### config.mk
export PLATFORM = asap7
export DESIGN_NAME = cache_block_responder
export DESIGN_NICKNAME = d
export VERILOG_FILES = /design/src/rtl/cache_block_responder.sv
export SDC_FILE = /design/constraint.sdc
export NUM_CORES = 1
export LEC_CHECK = 0
export ABC_AREA = 1
export BUFFER_PORTS_ARGS = -buffer_cell BUFx2_ASAP7_75t_R
export CAP_MARGIN = 25
export CORE_MARGIN = 1.2
export CORE_UTILIZATION = 30
export CORNER = TC
export CTS_BUF_LIST = BUFx16f_ASAP7_75t_R
export CTS_CLUSTER_DIAMETER = 15
export DETAILED_ROUTE_END_ITERATION = 7
export PLACE_DENSITY_LB_ADDON = 0.12
export SETUP_SLACK_MARGIN = 50.0
export SLEW_MARGIN = 40
export SYNTH_ARGS = -nofsm -noshare
export SYNTH_HDL_FRONTEND = slang
export SYNTH_SLANG_ARGS = --single-unit
### constraint.sdc
# times in ps, capacitances in fF
create_clock -name clock_i -period 565 [get_ports clock_i]
set_input_delay 84.75 -clock clock_i [delete_from_list [all_inputs] [get_ports clock_i]]
set_output_delay 84.75 -clock clock_i [all_outputs]
set_load 2 [all_outputs]
### src/rtl/cache_block_responder.sv
// cache_block_responder: buffers cache block/word transfers between a cache and backing memory
module cache_block_responder #(
    parameter int BW_WORD_ADDR = 24,
    parameter int BW_BLOCK     = 4,
    parameter int FIFO_DEPTH   = 16
) (
    input  logic                    clock_i,
    input  logic                    reset_i,
    input  logic                    req_i,
    input  logic                    req_block_i,
    input  logic                    rw_i,
    input  logic [BW_WORD_ADDR-1:0] add_i,
    input  logic                    write_i,
    input  logic                    read_i,
    input  logic [31:0]             data_i,
    output logic                    ready_req_o,
    output logic                    ready_write_o,
    output logic                    ready_read_o,
    output logic [31:0]             data_o,
    output logic                    bk_req_o,
    output logic                    bk_rw_o,
    output logic [BW_WORD_ADDR-1:0] bk_add_o,
    output logic [31:0]             bk_data_o,
    input  logic                    bk_ready_i,
    input  logic                    bk_valid_i,
    input  logic [31:0]             bk_data_i
);
    localparam int AW = $clog2(FIFO_DEPTH);
    localparam int CW = BW_BLOCK + 1;

    typedef enum logic [1:0] {IDLE, WRITE, READ} state_t;

    state_t                  state, state_nx;
    logic [BW_WORD_ADDR-1:0] base;
    logic [CW-1:0]           len, accepted, issued, delivered;
    logic [AW:0]             count, outstanding;
    logic [AW-1:0]           wr_ptr, rd_ptr;
    logic [31:0]             fifo_mem [FIFO_DEPTH];
    logic [31:0]             head;
    logic                    empty, full, issue, wr_accept, rd_ret, rd_pop, push, pop, wr_done, rd_done;

    assign head          = fifo_mem[rd_ptr];
    assign empty         = count == '0;
    assign full          = count == (AW+1)'(FIFO_DEPTH);
    assign ready_req_o   = state == IDLE;
    assign ready_write_o = state == WRITE && accepted < len && !full;
    assign ready_read_o  = state == READ && !empty;
    assign data_o        = empty ? '0 : head;
    assign bk_req_o      = state == WRITE ? !empty
                         : state == READ && issued < len
                           && (AW+2)'(count) + (AW+2)'(outstanding) < (AW+2)'(FIFO_DEPTH);
    assign bk_rw_o       = state == WRITE;
    assign bk_add_o      = bk_req_o ? base + BW_WORD_ADDR'(issued) : '0;
    assign bk_data_o     = state == WRITE && !empty ? head : '0;
    assign issue         = bk_req_o & bk_ready_i;
    assign wr_accept     = write_i & ready_write_o;
    assign rd_ret        = state == READ && bk_valid_i && outstanding != '0;
    assign rd_pop        = read_i & ready_read_o;
    assign push          = wr_accept | rd_ret;
    assign pop           = (state == WRITE & issue) | rd_pop;
    assign wr_done       = state == WRITE && issue && issued == len - CW'(1);
    assign rd_done       = rd_pop && delivered == len - CW'(1);

    // state register
    always_ff @(posedge clock_i or posedge reset_i) begin
        if (reset_i) state <= IDLE;
        else         state <= state_nx;
    end

    // next state: capture command in IDLE, return once the last word is issued or delivered
    always_comb begin
        state_nx = state;
        if (state == IDLE && req_i) state_nx = rw_i ? WRITE : READ;
        else if (wr_done || rd_done) state_nx = IDLE;
    end

    // command capture and transfer progress counters
    always_ff @(posedge clock_i or posedge reset_i) begin
        if (reset_i) begin
            base        <= '0;
            len         <= '0;
            accepted    <= '0;
            issued      <= '0;
            delivered   <= '0;
            outstanding <= '0;
        end else if (state == IDLE) begin
            if (req_i) begin
                base        <= req_block_i ? {add_i[BW_WORD_ADDR-1:BW_BLOCK], {BW_BLOCK{1'b0}}} : add_i;
                len         <= req_block_i ? CW'(1 << BW_BLOCK) : CW'(1);
                accepted    <= '0;
                issued      <= '0;
                delivered   <= '0;
                outstanding <= '0;
            end
        end else begin
            if (wr_accept) accepted <= accepted + CW'(1);
            if (issue) issued <= issued + CW'(1);
            if (rd_pop) delivered <= delivered + CW'(1);
            outstanding <= outstanding + (AW+1)'(issue & (state == READ)) - (AW+1)'(rd_ret);
        end
    end

    // fifo pointers and occupancy; simultaneous push and pop leave the count unchanged
    always_ff @(posedge clock_i or posedge reset_i) begin
        if (reset_i) begin
            wr_ptr <= '0;
            rd_ptr <= '0;
            count  <= '0;
        end else begin
            if (push) wr_ptr <= wr_ptr + AW'(1);
            if (pop) rd_ptr <= rd_ptr + AW'(1);
            count <= count + (AW+1)'(push) - (AW+1)'(pop);
        end
    end

    // fifo storage; contents are don't-care while empty, so no reset is needed
    always_ff @(posedge clock_i) begin
        if (push) fifo_mem[wr_ptr] <= state == WRITE ? data_i : bk_data_i;
    end
endmodule
; ---- Yosys cells after proc, flatten, opt, wreduce, memory -nomap -nowiden
; Memories as Yosys holds them, arrays and structs flattened.
; Cells that the tools add are included.
[op_classes]
addsub = 12
order_cmp = 3
n_eq_ne = 6
muxes = 20
bitwise = 7
n_reduce_logical = 26
[ops]
columns = cell, n
row1 = $mux W32, 3
row2 = $mux W5, 9
row3 = $add A24 B5 Y24, 1
row4 = $mux W24, 1
row5 = $add A5 B1 Y5 const B, 3
row6 = $logic_and A1 B1 Y1, 12
row7 = $add A5 B1 Y5, 2
row8 = $eq A5 B5 Y1, 2
row9 = $lt A5 B5 Y1, 2
row10 = $sub A5 B1 Y5, 2
row11 = $add A4 B1 Y4 const B, 2
row12 = $reduce_and A2 Y1, 4
row13 = $reduce_bool A2 Y1, 4
row14 = $add A5 B5 Y6, 1
row15 = $lt A6 B5 Y1 const B, 1
row16 = $mux W2, 3
row17 = $and A1 B1 Y1, 5
row18 = $eq A5 B5 Y1 const B, 1
row19 = $logic_not A5 Y1, 1
row20 = $reduce_bool A5 Y1, 1
row21 = $sub A5 B1 Y5 const B, 1
row22 = $mux W4, 1
row23 = $mux W1, 3
row24 = $eq A2 B1 Y1 const B, 1
row25 = other kinds (6), 8
[word_totals]
register_bits = 64
ram_bits = 512
in_bits = 97
out_inout_bits = 93
word_cells = 85
memories = 1
[memory_table]
columns = name, words, width, read_ports, rd_ports_with_merged_regs, write_ports, line_no
row1 = fifo_mem, 16, 32, 1, 0, 1, 38  ; logic [31:0] fifo_mem [FIFO_DEPTH];

; ---- Logic depth before layout (Yosys ltp)
; Gate-level depths: netlist (run 1).
[depth]
word_depth = 10
mapped_depth = 15
depth_no_buf = 14

; ---- Worst setup path after synthesis (run 1)
; Ideal clock, no wire load.
[synth_timing]
kind = register to register
start = reg count[1]
end = reg count[4]
setup_ps = 18.9
arrival_ps = 434.0
required_ps = 546.1
setup_slack_ps = 112.2
stages_incl_launch_ff = 14
path_buffers = 1
period_less_slack_ps = 452.8
path_cell_list = DFFASRHQNx1 > NAND2x1 > NOR2x1 > AND3x1 > BUFx2 > NOR2x1 > NAND2x1 > OAI21x1 > XNOR2x2 > AND2x2 > FAx1 > NOR2x1 > AO32x1 > XOR2x2
[synth_between]
word_cells_on_any_way = 18
cone_classes = add/sub: 3 / order compare: 1 / eq/ne: 1 / mux: 1 / bitwise: 6 / reduce/logical: 6
[synth_lines]
columns = item, line_no
row1 = from (decl), 36  ; logic [AW:0] count, outstanding;
row2 = from (signal assigned), 112  ; count <= count + (AW+1)'(push) - (AW+1)'(pop);
row3 = $logic_not A5 Y1, 43  ; assign empty = count == '0;
row4 = $logic_not A1 Y1, 47  ; assign ready_read_o = state == READ && !empty;
row5 = $logic_and A1 B1 Y1, 47
row6 = net ready_read_o, 18  ; output logic ready_read_o,
row7 = $and A1 B1 Y1, 58  ; assign rd_pop = read_i & ready_read_o;
row8 = $or A1 B1 Y1, 60  ; assign pop = (state == WRITE & issue) | rd_pop;
row9 = $sub A5 B1 Y5, 112
; The timed path passes the listed nets, and every way through them passes these cells.
; A chain may end at the register's enable or synchronous reset.

; ---- Worst setup path after layout (run 1)
[layout_timing]
start = reg rd_ptr[1]
end = out data_o[21]
[layout_between]
elab_chain_cells = 2
[layout_lines]
columns = item, line_no
row1 = from (decl), 37  ; logic [AW-1:0] wr_ptr, rd_ptr;
row2 = from (signal assigned), 111  ; if (pop) rd_ptr <= rd_ptr + AW'(1);
row3 = $mem_v2 Z16 W32, --
row4 = $mux W32, 48  ; assign data_o = empty ? '0 : head;
row5 = to (decl), 19  ; output logic [31:0] data_o,
; No other way between the ends.

==> results of run 1 <==
==> layout make-up <==
| class | count | area (sq um) | area share [%] |
|---|---|---|---|
| tap | 351 | 10.2 | 2.19 |
| clock buffer | 38 | 12.2 | 2.61 |
| timing repair buffer | 355 | 38.9 | 8.33 |
| multi-input combinational | 2230 | 225 | 48.1 |
| inverter | 74 | 3.60 | 0.772 |
| timing repair inverter | 4 | 0.350 | 0.0750 |
| tie | 61 | 2.67 | 0.572 |
| clock inverter | 24 | 1.75 | 0.375 |
| sequential | 573 | 172 | 36.9 |
==> metrics by stage <==
| step | hold slack [ps] | setup WS, ps |
|---|---|---|
| finish | 8.60 | 61.1 |
| floorplan | 49.0 | 112 |
| detailed placement | 50.7 | 64.9 |
| global route | 2.96 | 41.5 |
| CTS | 8.21 | 42.9 |
| global placement | 50.4 | 66.6 |
==> synth_stat cells <==
library cell	instances	area share, %
BUFx2	174	2.9
AO32x1	5	0.13
BUFx6f	18	0.60
INVx2	1	0.013
NAND2x2	119	4.0
NAND3x1	8	0.29
BUFx4f	38	1.0
OAI21x1	518	14
AND5x1	1	0.027
XOR2x2	20	0.74
AOI211x1	1	0.040
OR2x2	3	0.060
OR4x1	5	0.12
NAND2x1	420	8.4
AO22x1	5	0.15
NOR2x2	3	0.10
AND4x1	2	0.047
AND3x2	7	0.16
XNOR2x2	6	0.22
AOI21x1	33	0.88
INVx1	72	0.72
AOI22x1	2	0.067
OAI22x1	1	0.033
INVx3	1	0.017
FAx1	4	0.19
AO21x1	737	15
MAJx2	1	0.030
AND3x1	65	1.3
OR3x1	5	0.10
BUFx3	35	0.70
DFFHQNx1	512	34
NOR3x1	5	0.18
NOR2x1	128	2.6
TIEHIx1	1	0.010
AND2x2	83	1.7
OA21x2	43	1.0
BUFx12f	52	3.1
DFFASRHQNx1	61	5.3
==> metal layers <==
| metal | track usage (%) | wire (um) |
|---|---|---|
| M2 | 19.8 | 5280 |
| M3 | 16.7 | 5870 |
| M4 | 1.71 | 746 |
| M5 | 1.10 | 172 |
| M6 | 0 | 0 |
| M7 | 0 | 0 |
==> layout by cell type, fill, tap and decap left out, types with 5 or more instances in the layout <==
cell type    synthesis  layout
AOI21x1             33      33
OR3x1                5       5
OAI21x1            518     518
AO22x1               5       5
XOR2x2              20      20
AND2x4               0      17
OA21x2              43      43
INVx2                1      14
NAND2x2            119     121
NOR3x1               5       5
AO21x2               0      13
BUFx16f              0      51
NOR2x2               3       5
BUFx2              174     171
BUFx3               35      94
XNOR2x2              6       6
DFFASRHQNx1         61      61
AND3x2               7       7
OR4x1                5       5
AO21x1             737     724
NAND2x1            420     418
AO32x1               5       5
NOR2x1             128     126
BUFx4f              38       9
BUFx6f              18      42
INVx1               72      74
AND2x2              83      66
INVx4                0       6
TIEHIx1              1      61
NAND3x1              8       7
AND3x1              65      65
BUFx8                0       5
DFFHQNx1           512     512
BUFx12f             52      12
==> sequential cells by signal, summed over array words and instances (netlist names) <==
signal	count
wr_ptr	4
state	2
rd_ptr	4
count	5
len	2
delivered	5
issued	5
outstanding	5
base	24
fifo_mem	512
accepted	5
==> power by group <==
| part | total (mW) | switching (mW) | internal, mW | leakage [nW] |
|---|---|---|---|---|
| Sequential | 2.59 | 0.429 | 2.16 | 125 |
| Clock | 0.938 | 0.461 | 0.477 | 21.0 |
| Combinational | 3.59 | 1.89 | 1.70 | 265 |
| Total | 7.12 | 2.78 | 4.34 | 411 |
==> cell families (layout without fill, tap and decap cells) <==
logic type / Yosys count / in the layout / share of synthesized area [%]
compound gates: 1345 / 1345 / 31.0
xor+xnor: 26 / 26 / 0.958
fa+ha+maj: 5 / 5 / 0.218
buf+inv: 391 / 495 / 9.13
flops: 573 / 573 / 39.6
other cells: 1 / 61 / 0.0100
simple gates: 854 / 854 / 19.1
==> worst max path at each step <==
stage | start | endpoint | slack (ps) | cells past startpoint
final | rd_ptr[1] | data_o[21] | 61 | 10
after global routing | rd_ptr[0] | bk_data_o[6] | 41 | 10
after CTS | rd_ptr[0] | data_o[6] | 43 | 10
after detailed placement | issued[4] | bk_add_o[17] | 65 | 11
after global placement | issued[4] | bk_add_o[17] | 67 | 11
after floorplan | count[1] | count[4] | 112 | 13
==> what timing repair did <==
| action | CTS | global route |
|---|---|---|
| cloned | 7 | 24 |
| pin swaps | 7 | 17 |
| setup buffers | 13 | 19 |
| setup endpoints to repair | 75 | 68 |
| gates resized for setup | 41 | 90 |
| hold buffers | 0 | 0 |
==> run summary, run 1 <==
status: finished, final reports clean
Worst Setup End Kind: primary output
Worst Reg-to-Reg Cells: 10
Site Rows: 140
Max-Cap Viols: 0
H-tree Lvls: 2
vias: 29400
crit-path cells: BUFx6f, BUFx3, BUFx16f, AO21x1, AO21x1, AO21x1, AO21x1, AND2x4, NOR2x1, BUFx2
port bufs: 189
RSZ-0062 raised after global routing: true
Final Critical Period: 504 ps
CP top delay family: compound AO/OA/AOI/OAI gates
FF-to-FF Start: len[0]
Layout Area Growth over Synthesis: 7.22%
CP max FO: 65
syn avg cell area: 0.136 sq um
Final Cell Area: 467 sq um
Post-route DRC: 0
CTS sink cnt: 573
max incr delay on CP: 65 ps
FF-to-FF setup slack: 85 ps
R2R Path End: fifo_mem[1][6]
CP Launch Type: flop
Worst-Margin Slew: 211 ps
GPL Wtd Cong: 0.532
post-DP HPWL: 7.06 mm
Initial Utilization: 30.3%
core occupancy in the finished layout: 32.5%
first-pass GRT wire length: 16.5 mm
total power: 7.12 mW
IO Pins: 190
worst hold-check path type: input port to async pin
Detailed Route WL: 12.1 mm
Post-Syn Area: 435 sq um
Die Footprint: 1640 sq um
Fmax: 1.98 GHz
vias in the first global route: 26500
Die H: 40.5 um
Worst VDD drop: 4.11 mV
share of cells above drive strength 1: 21.6%
CTS tree: built
CTS buffer count: 36
overall routing resource usage: 8.11%
Clock Latency Late Sink: 83 ps
vias per cell: 7.92
nets: 3436
most used cell, CP: AO21x1
CTS root buf: BUFx16f
Die W: 40.5 um
wire per inst: 3.25 um
Setup Viol. Count Final: 0
synthesis-stage register bit count: 573
grt ovf: 0
TNS Setup: 0 ps
Fin. Hold Viols: 0
worst path buffer plus inverter count: 4
Clock Tree Buf Depth: 3
drt first pass iters: 3
core area: 1440 sq um
Ant. Diodes: 0
Worst EP required: 480 ps
Tcrit/Tclk final: 89.2%
Layout fillers: 6612
Crit-path slowest cell: DFFASRHQNx1
library cells used by synthesis: 38
Worst-path clk slew: 17 ps
largest net degree at the start of global routing: 131
Post-DP Area: 439 sq um
final instance count without filler cells: 3710
sequential area share after synthesis: 39.6%
DRC marker count from the first detailed-route iteration: 357
CP Class: flop to primary output
placed insts: 3581
power per standard cell area: 15300 nW/um^2
Data arrival, critical path: 419 ps
synth warn: 1
Post-Syn Instances: 3195
Rel. slew slack: 34.0%
Final Skew: 9.64 ps
Slew Viols, Final: 0
ANT nets after route: 0
Pleak: 411 nW
Power figures use the tool's default switching activity.
==> inputs of run 2 (changes only) <==
Settings changed: PLACE_DENSITY set to 0.47, PLACE_DENSITY_LB_ADDON 0.12 to unset.
==> run 2 against run 1 <==
Net effect: via count down 5.4%; sequential power about the same; total power down 4.9%; clock-buffer cell count down 1; die area unchanged; worst hold slack better by 9.6 ps; sequential share of layout area up 0.76 points; setup slack better by 0.71 ps; clock power down 2%; clock skew down 0.70 ps; register-to-register slack better by 8 ps; largest power group unchanged.
==> run summary, run 2 (same netlist as run 1, synthesis figures left out) <==
status: finished, final reports clean
area of the multi-input gates: 224 sq um (-0.46%)
core area: 1440 sq um (unchanged)
port bufs: 189 (unchanged)
Post-route DRC: 0 (unchanged)
Rel. slew slack: 46.3% (+12 points)
max incr delay on CP: 59 ps (-7 ps)
nets: 3399 (-1.1%)
grt ovf: 0 (unchanged)
commonest non-fill, non-tap cell in the layout: AO21x1
max reg flops: 512 (unchanged)
biggest regs: fifo_mem x512, base x24
flip-flop and latch area: 172 sq um (unchanged)
Die H: 40.5 um (unchanged)
CP Class: flop to primary output
Final Skew: 8.95 ps (-0.696 ps)
Worst EP required: 480 ps (about the same)
worst hold-check path type: input port to async pin
post-DP HPWL: 6.62 mm (-6.3%)
GPL Wtd Cong: 0.531 (-0.13%)
Die Footprint: 1640 sq um (unchanged)
largest net degree at the start of global routing: 79 (-40%)
Slew Viols, Final: 0 (unchanged)
Clock Latency Late Sink: 80 ps (-3 ps)
vias in the first global route: 24900 (-5.9%)
CTS buffer count: 35 (-2.8%)
most used cell, CP: AO21x1
Fmax: 1.99 GHz (+0.14%)
Worst VDD drop: 4.99 mV (+21%)
Setup Viol. Count Final: 0 (unchanged)
Initial Utilization: 30.3% (unchanged)
IO Pins: 190 (unchanged)
Ant. Diodes: 0 (unchanged)
Max-Cap Viols: 0 (unchanged)
TNS Setup: 0 ps (unchanged)
Pleak: 396 nW (-3.7%)
Top reg by flops: fifo_mem
RSZ-0062 raised after global routing: true
H-tree Lvls: 2 (unchanged)
power per standard cell area: 14800 nW/um^2 (-2.9%)
share of cells above drive strength 1: 20.9% (-0.63 points)
grt M4 use: 1.49% (-0.21 points)
GR Util M2: 18.7% (-1.1 points)
drt first pass iters: 3 (unchanged)
crit-path cells: BUFx6f, INVx4, BUFx6f, AO21x1, OA21x2, AO21x1, AO21x1, AND2x2, NOR2x1, BUFx2
most frequent cells in the layout: 723 x AO21x1, 518 x OAI21x1, 512 x DFFHQNx1
Final Critical Period: 503 ps (-0.705 ps)
Fin. Hold Viols: 0 (unchanged)
Die W: 40.5 um (unchanged)
core occupancy in the finished layout: 31.8% (-0.66 points)
wire per inst: 2.85 um (-12%)
Worst-Margin Slew: 172 ps (-39.2 ps)
Data arrival, critical path: 418 ps (about the same)
CTS tree: built
M3 track demand over resource: 15.0% (-1.7 points)
Crit-path slowest cell: DFFASRHQNx1
CTS sink cnt: 573 (unchanged)
most used routing layer: M2
DRC marker count from the first detailed-route iteration: 511 (+43%)
overall routing resource usage: 7.43% (-0.68 points)
Worst Setup End Kind: primary output
Site Rows: 140 (unchanged)
Layout Area Growth over Synthesis: 5.05%
final setup margin: 61.8 ps (+0.705 ps)
CTS root buf: BUFx16f
Tcrit/Tclk final: 89.1% (-0.12 points)
vias: 27800 (-5.4%)
Worst-path clk slew: 18 ps (about the same)
ANT nets after route: 0 (unchanged)
Clock Tree Buf Depth: 3 (unchanged)
Layout fillers: 6691 (+1.2%)
vias per cell: 7.57 (-4.4%)
DP Worst Slack: 71.9 ps (+7.01 ps)
CP max FO: 59 (-9.2%)
CP Launch Type: flop
Detailed Route WL: 10.5 mm (-13%)
first-pass GRT wire length: 15.3 mm (-7.1%)
-- run 2: final cells by class --
cell class,count,share of cell area [%]
Clock buffer,37,2.60
Timing Repair Buffer,322,6.80
Tap cell,351,2.24
Sequential cell,573,37.7
Tie cell,61,0.583
Multi-Input combinational cell,2230,48.9
Timing Repair inverter,1,0.0191
Clock inverter,24,0.395
Inverter,74,0.768
-- run 2: path summary, 6_finish.rpt --
kind / startpoint / end / slack [ps] / cells past startpoint
worst max-delay path: rd_ptr[0] / data_o[26] / 62 / 10
worst min-delay path: reset_i / base[10] / 18 / 3
worst max register to register: len[0] / fifo_mem[13][23] / 93 / 10
worst min register to register: fifo_mem[2][2] / fifo_mem[2][2] / 50 / 1
max in group asynchronous: reset_i / len[4] / 403 / 6
min in group clock_i: add_i[11] / base[11] / 22 / 2
-- run 2: critical path: cells and delay by family (launching register included) --
kind	cells	cell delay, ps
AOI/OAI and AO/OA	4	111
buffers and inverters	4	94
DFF	1	59
and+or+nand+nor	2	37
-- run 2: stage by stage --
stage / power [mW] / area [sq um] / std cells / hold WS (ps)
after global routing: 7.05 / 457 / 3673 / 10.7
after detailed placement: 5.85 / 437 / 3570 / 50.7
after floorplan: 5.32 / 438 / 3255 / 49.0
final: 6.77 / 457 / 3673 / 18.2
after CTS: 6.78 / 453 / 3651 / 8.45
after global placement: 5.82 / 435 / 3563 / 50.6
-- run 2: per-layer routing --
| layer | wire (um) | part of all wire [%] |
|---|---|---|
| M2 | 4690 | 45 |
| M3 | 5040 | 48 |
| M4 | 603 | 5.8 |
| M5 | 138 | 1.3 |
| M6 | 0 | 0 |
| M7 | 0 | 0 |
-- run 2: what timing repair did --
item                       in CTS  in global routing
resized for setup              13                 12
pin swaps                       3                  5
hold endpoints to repair        0                  3
hold buffers                    0                  1
setup buffers                  18                  9
setup endpoints to repair      75                 35
cloned                          2                  2
-- run 2: where the power goes --
group,internal [mW],switching (mW)
combinational,1.53,1.75
sequential,2.16,0.420
clock,0.465,0.455
total,4.15,2.62
==> inputs of run 3 (changes only) <==
Settings changed: REMOVE_ABC_BUFFERS set to 1.
==> run 3 against run 2 <==
Net effect: clock power rose by 8.1%; setup slack got worse by 12 ps; first-iteration DRC count fell by 16%; sequential share of layout area fell by 0.45 points; sequential power barely moved; utilization rose by 0.39 points; combinational power rose by 4%; routed wire length rose by 5.3%; sequential cell count did not move; register-to-register slack got worse by 9 ps; maximum frequency fell by 2.4%; via count rose by 1.3%; largest cell class unchanged; largest power group unchanged.
==> run summary, run 3 (same netlist as run 1, synthesis figures left out) <==
FF-to-FF setup slack: 83 ps (-9 ps)
Worst-path clk slew: 17 ps (about the same)
Sw Pwr: 2.68 mW (+2.2%)
Layout fillers: 6826 (+2.0%)
IO Pins: 190 (unchanged)
worst min-delay path endpoint: base[7]
Final Critical Period: 516 ps (+12.4 ps)
Worst VDD drop: 4.68 mV (-6.1%)
CP Launch Type: flop
biggest regs: fifo_mem x512, base x24
area of the multi-input gates: 224 sq um (+0.20%)
Rel. slew slack: 38.6% (-7.7 points)
Top reg by flops: fifo_mem
Data arrival, critical path: 431 ps (+12 ps)
R2R Path End: fifo_mem[11][3]
Pleak: 404 nW (+1.9%)
CP top delay family: buffers and inverters
Ant. Diodes: 0 (unchanged)
largest net degree at the start of global routing: 131 (+66%)
vias per cell: 7.64 (+0.97%)
vias: 28200 (+1.3%)
Sw Ratio: 38.4% (-0.32 points)
Worst Reg-to-Reg Cells: 10 (unchanged)
Comb pwr share: 48.7% (+0.4 points)
Final Skew: 8.23 ps (-0.722 ps)
Worst Setup End Kind: primary output
power per standard cell area: 15100 nW/um^2 (+1.9%)
Clock Latency Late Sink: 81 ps (about the same)
port bufs: 189 (unchanged)
Die H: 40.5 um (unchanged)
Final Cell Area: 463 sq um (+1.2%)
Crit-path slowest cell: DFFASRHQNx1
CTS tree: built
post-DP HPWL: 6.15 mm (-7.1%)
commonest non-fill, non-tap cell in the layout: AO21x1
Post-route DRC: 0 (unchanged)
CP max FO: 50 (-15%)
Hold Slack: 21.5 ps (+3.32 ps)
status: finished, final reports clean
core area: 1440 sq um (unchanged)
Tcrit/Tclk final: 91.3% (+2.2 points)
RSZ-0062 raised after global routing: true
worst hold-check path type: input port to flop
vias in the first global route: 25200 (+1.1%)
TNS Setup: 0 ps (unchanged)
Detailed Route WL: 11.0 mm (+5.3%)
drt first pass iters: 4 (+1)
crit-path cells: BUFx3, INVx5, BUFx10, AO21x1, AO21x1, AO21x1, AO21x1, AND2x2, NOR2x1, BUFx2
max reg flops: 512 (unchanged)
CTS sink cnt: 573 (unchanged)
Clock Tree Buf Depth: 3 (unchanged)
Post-DP Area: 435 sq um (-0.31%)
Fin. Hold Viols: 0 (unchanged)
nets: 3408 (+0.26%)
Slew Viols, Final: 0 (unchanged)
Clock power frac: 14.3% (+0.7 points)
ANT nets after route: 0 (unchanged)
worst path buffer plus inverter count: 4 (unchanged)
first-pass GRT wire length: 15.5 mm (+1.3%)
P_int: 4.30 mW (+3.6%)
hold path depth: 2
GPL Wtd Cong: 0.528 (-0.60%)
Fmax: 1.94 GHz (-2.4%)
Die W: 40.5 um (unchanged)
FF-to-FF Start: len[0]
CTS root buf: BUFx16f
grt ovf: 0 (unchanged)
Site Rows: 140 (unchanged)
CP Class: flop to primary output
CTS buffer count: 36 (+2.9%)
total power: 6.98 mW (+3.1%)
Critical Path Start: rd_ptr[0]
H-tree Lvls: 2 (unchanged)
share of cells above drive strength 1: 21.4% (+0.52 points)
Layout Area Growth over Synthesis: 6.34%
max incr delay on CP: 68 ps (+9 ps)
Max-Cap Viols: 0 (unchanged)
Flop pwr share: 37.0% (-1.1 points)
most frequent cells in the layout: 717 x AO21x1, 518 x OAI21x1, 512 x DFFHQNx1
Worst-Margin Slew: 197 ps (+24.7 ps)
Setup Viol. Count Final: 0 (unchanged)
hold path start: add_i[7]
Worst EP required: 480 ps (about the same)
most used cell, CP: AO21x1
overall routing resource usage: 7.59% (+0.16 points)
Initial Utilization: 30.3% (unchanged)
Die Footprint: 1640 sq um (unchanged)
flip-flop and latch area: 172 sq um (unchanged)
DRC marker count from the first detailed-route iteration: 427 (-16%)
wire per inst: 2.99 um (+4.9%)
run 3: cell types whose count changed in the layout (fill, tap and decap cells not counted), sizes merged:
cell / previous run / this run
BUF: 359 / 370
CKINVDC: 1 / 2
INV: 98 / 99
run 3: worst max-delay path by stage:
stage,slack (ps),depth (start not counted),end
floorplan,-1586,7,bk_data_o[31]
global placement,74,11,bk_add_o[17]
detailed placement,69,11,bk_add_o[17]
CTS,46,12,bk_add_o[17]
global route,33,10,data_o[12]
finish,49,10,data_o[1]
run 3: through the flow:
stage	cells	setup slack, ps	util, %
after global routing	3686	33.3	32.2
after detailed placement	3559	69.2	30.3
after CTS	3647	45.6	31.6
final	3686	49.4	32.2
after floorplan	2938	-1586	-
after global placement	3557	74.4	30.3
run 3: power by group through the flow:
stage / Sequential (mW) / Combinational, mW / Clock, mW
final: 2.58 / 3.40 / 0.996
after floorplan: 2.69 / 2.51 / 0
after CTS: 2.59 / 3.24 / 1.01
after detailed placement: 2.63 / 3.18 / 0
after global placement: 2.63 / 3.16 / 0
after global routing: 2.62 / 3.60 / 1.05
run 3: layout make-up:
class | instances | area share [%]
clock buffer | 41 | 2.84
clock inverter | 25 | 0.466
inverter | 74 | 0.809
multi-input combinational | 2230 | 48.4
sequential | 573 | 37.2
tap | 351 | 2.21
tie | 61 | 0.576
timing repair buffer | 329 | 7.41
timing repair inverter | 2 | 0.0252
run 3: routing by layer:
metal | vias to the layer above | track usage [%] | wire length, um
M1 | 10800 | - | -
M2 | 16300 | 18.4 | 4870
M3 | 903 | 15.7 | 5400
M4 | 144 | 1.28 | 523
M5 | 0 | 1.28 | 224
M6 | 0 | 0 | 0
M7 | - | 0 | 0
run 3: timing repair:
item / 4_1_cts / 5_1_grt
gates resized for setup: 25 / 64
hold buffers: 0 / 0
setup endpoints to repair: 72 / 65
pin swaps: 2 / 7
setup buffers: 17 / 14
gates cloned: 5 / 17
run 3: worst register-to-register path: cells and delay by family, from the launching register on:
family / cells / stage delay, ps
and+or+nand+nor: 4 / 201
DFF: 1 / 72
buffers and inverters: 2 / 93
AOI/OAI and AO/OA: 4 / 99
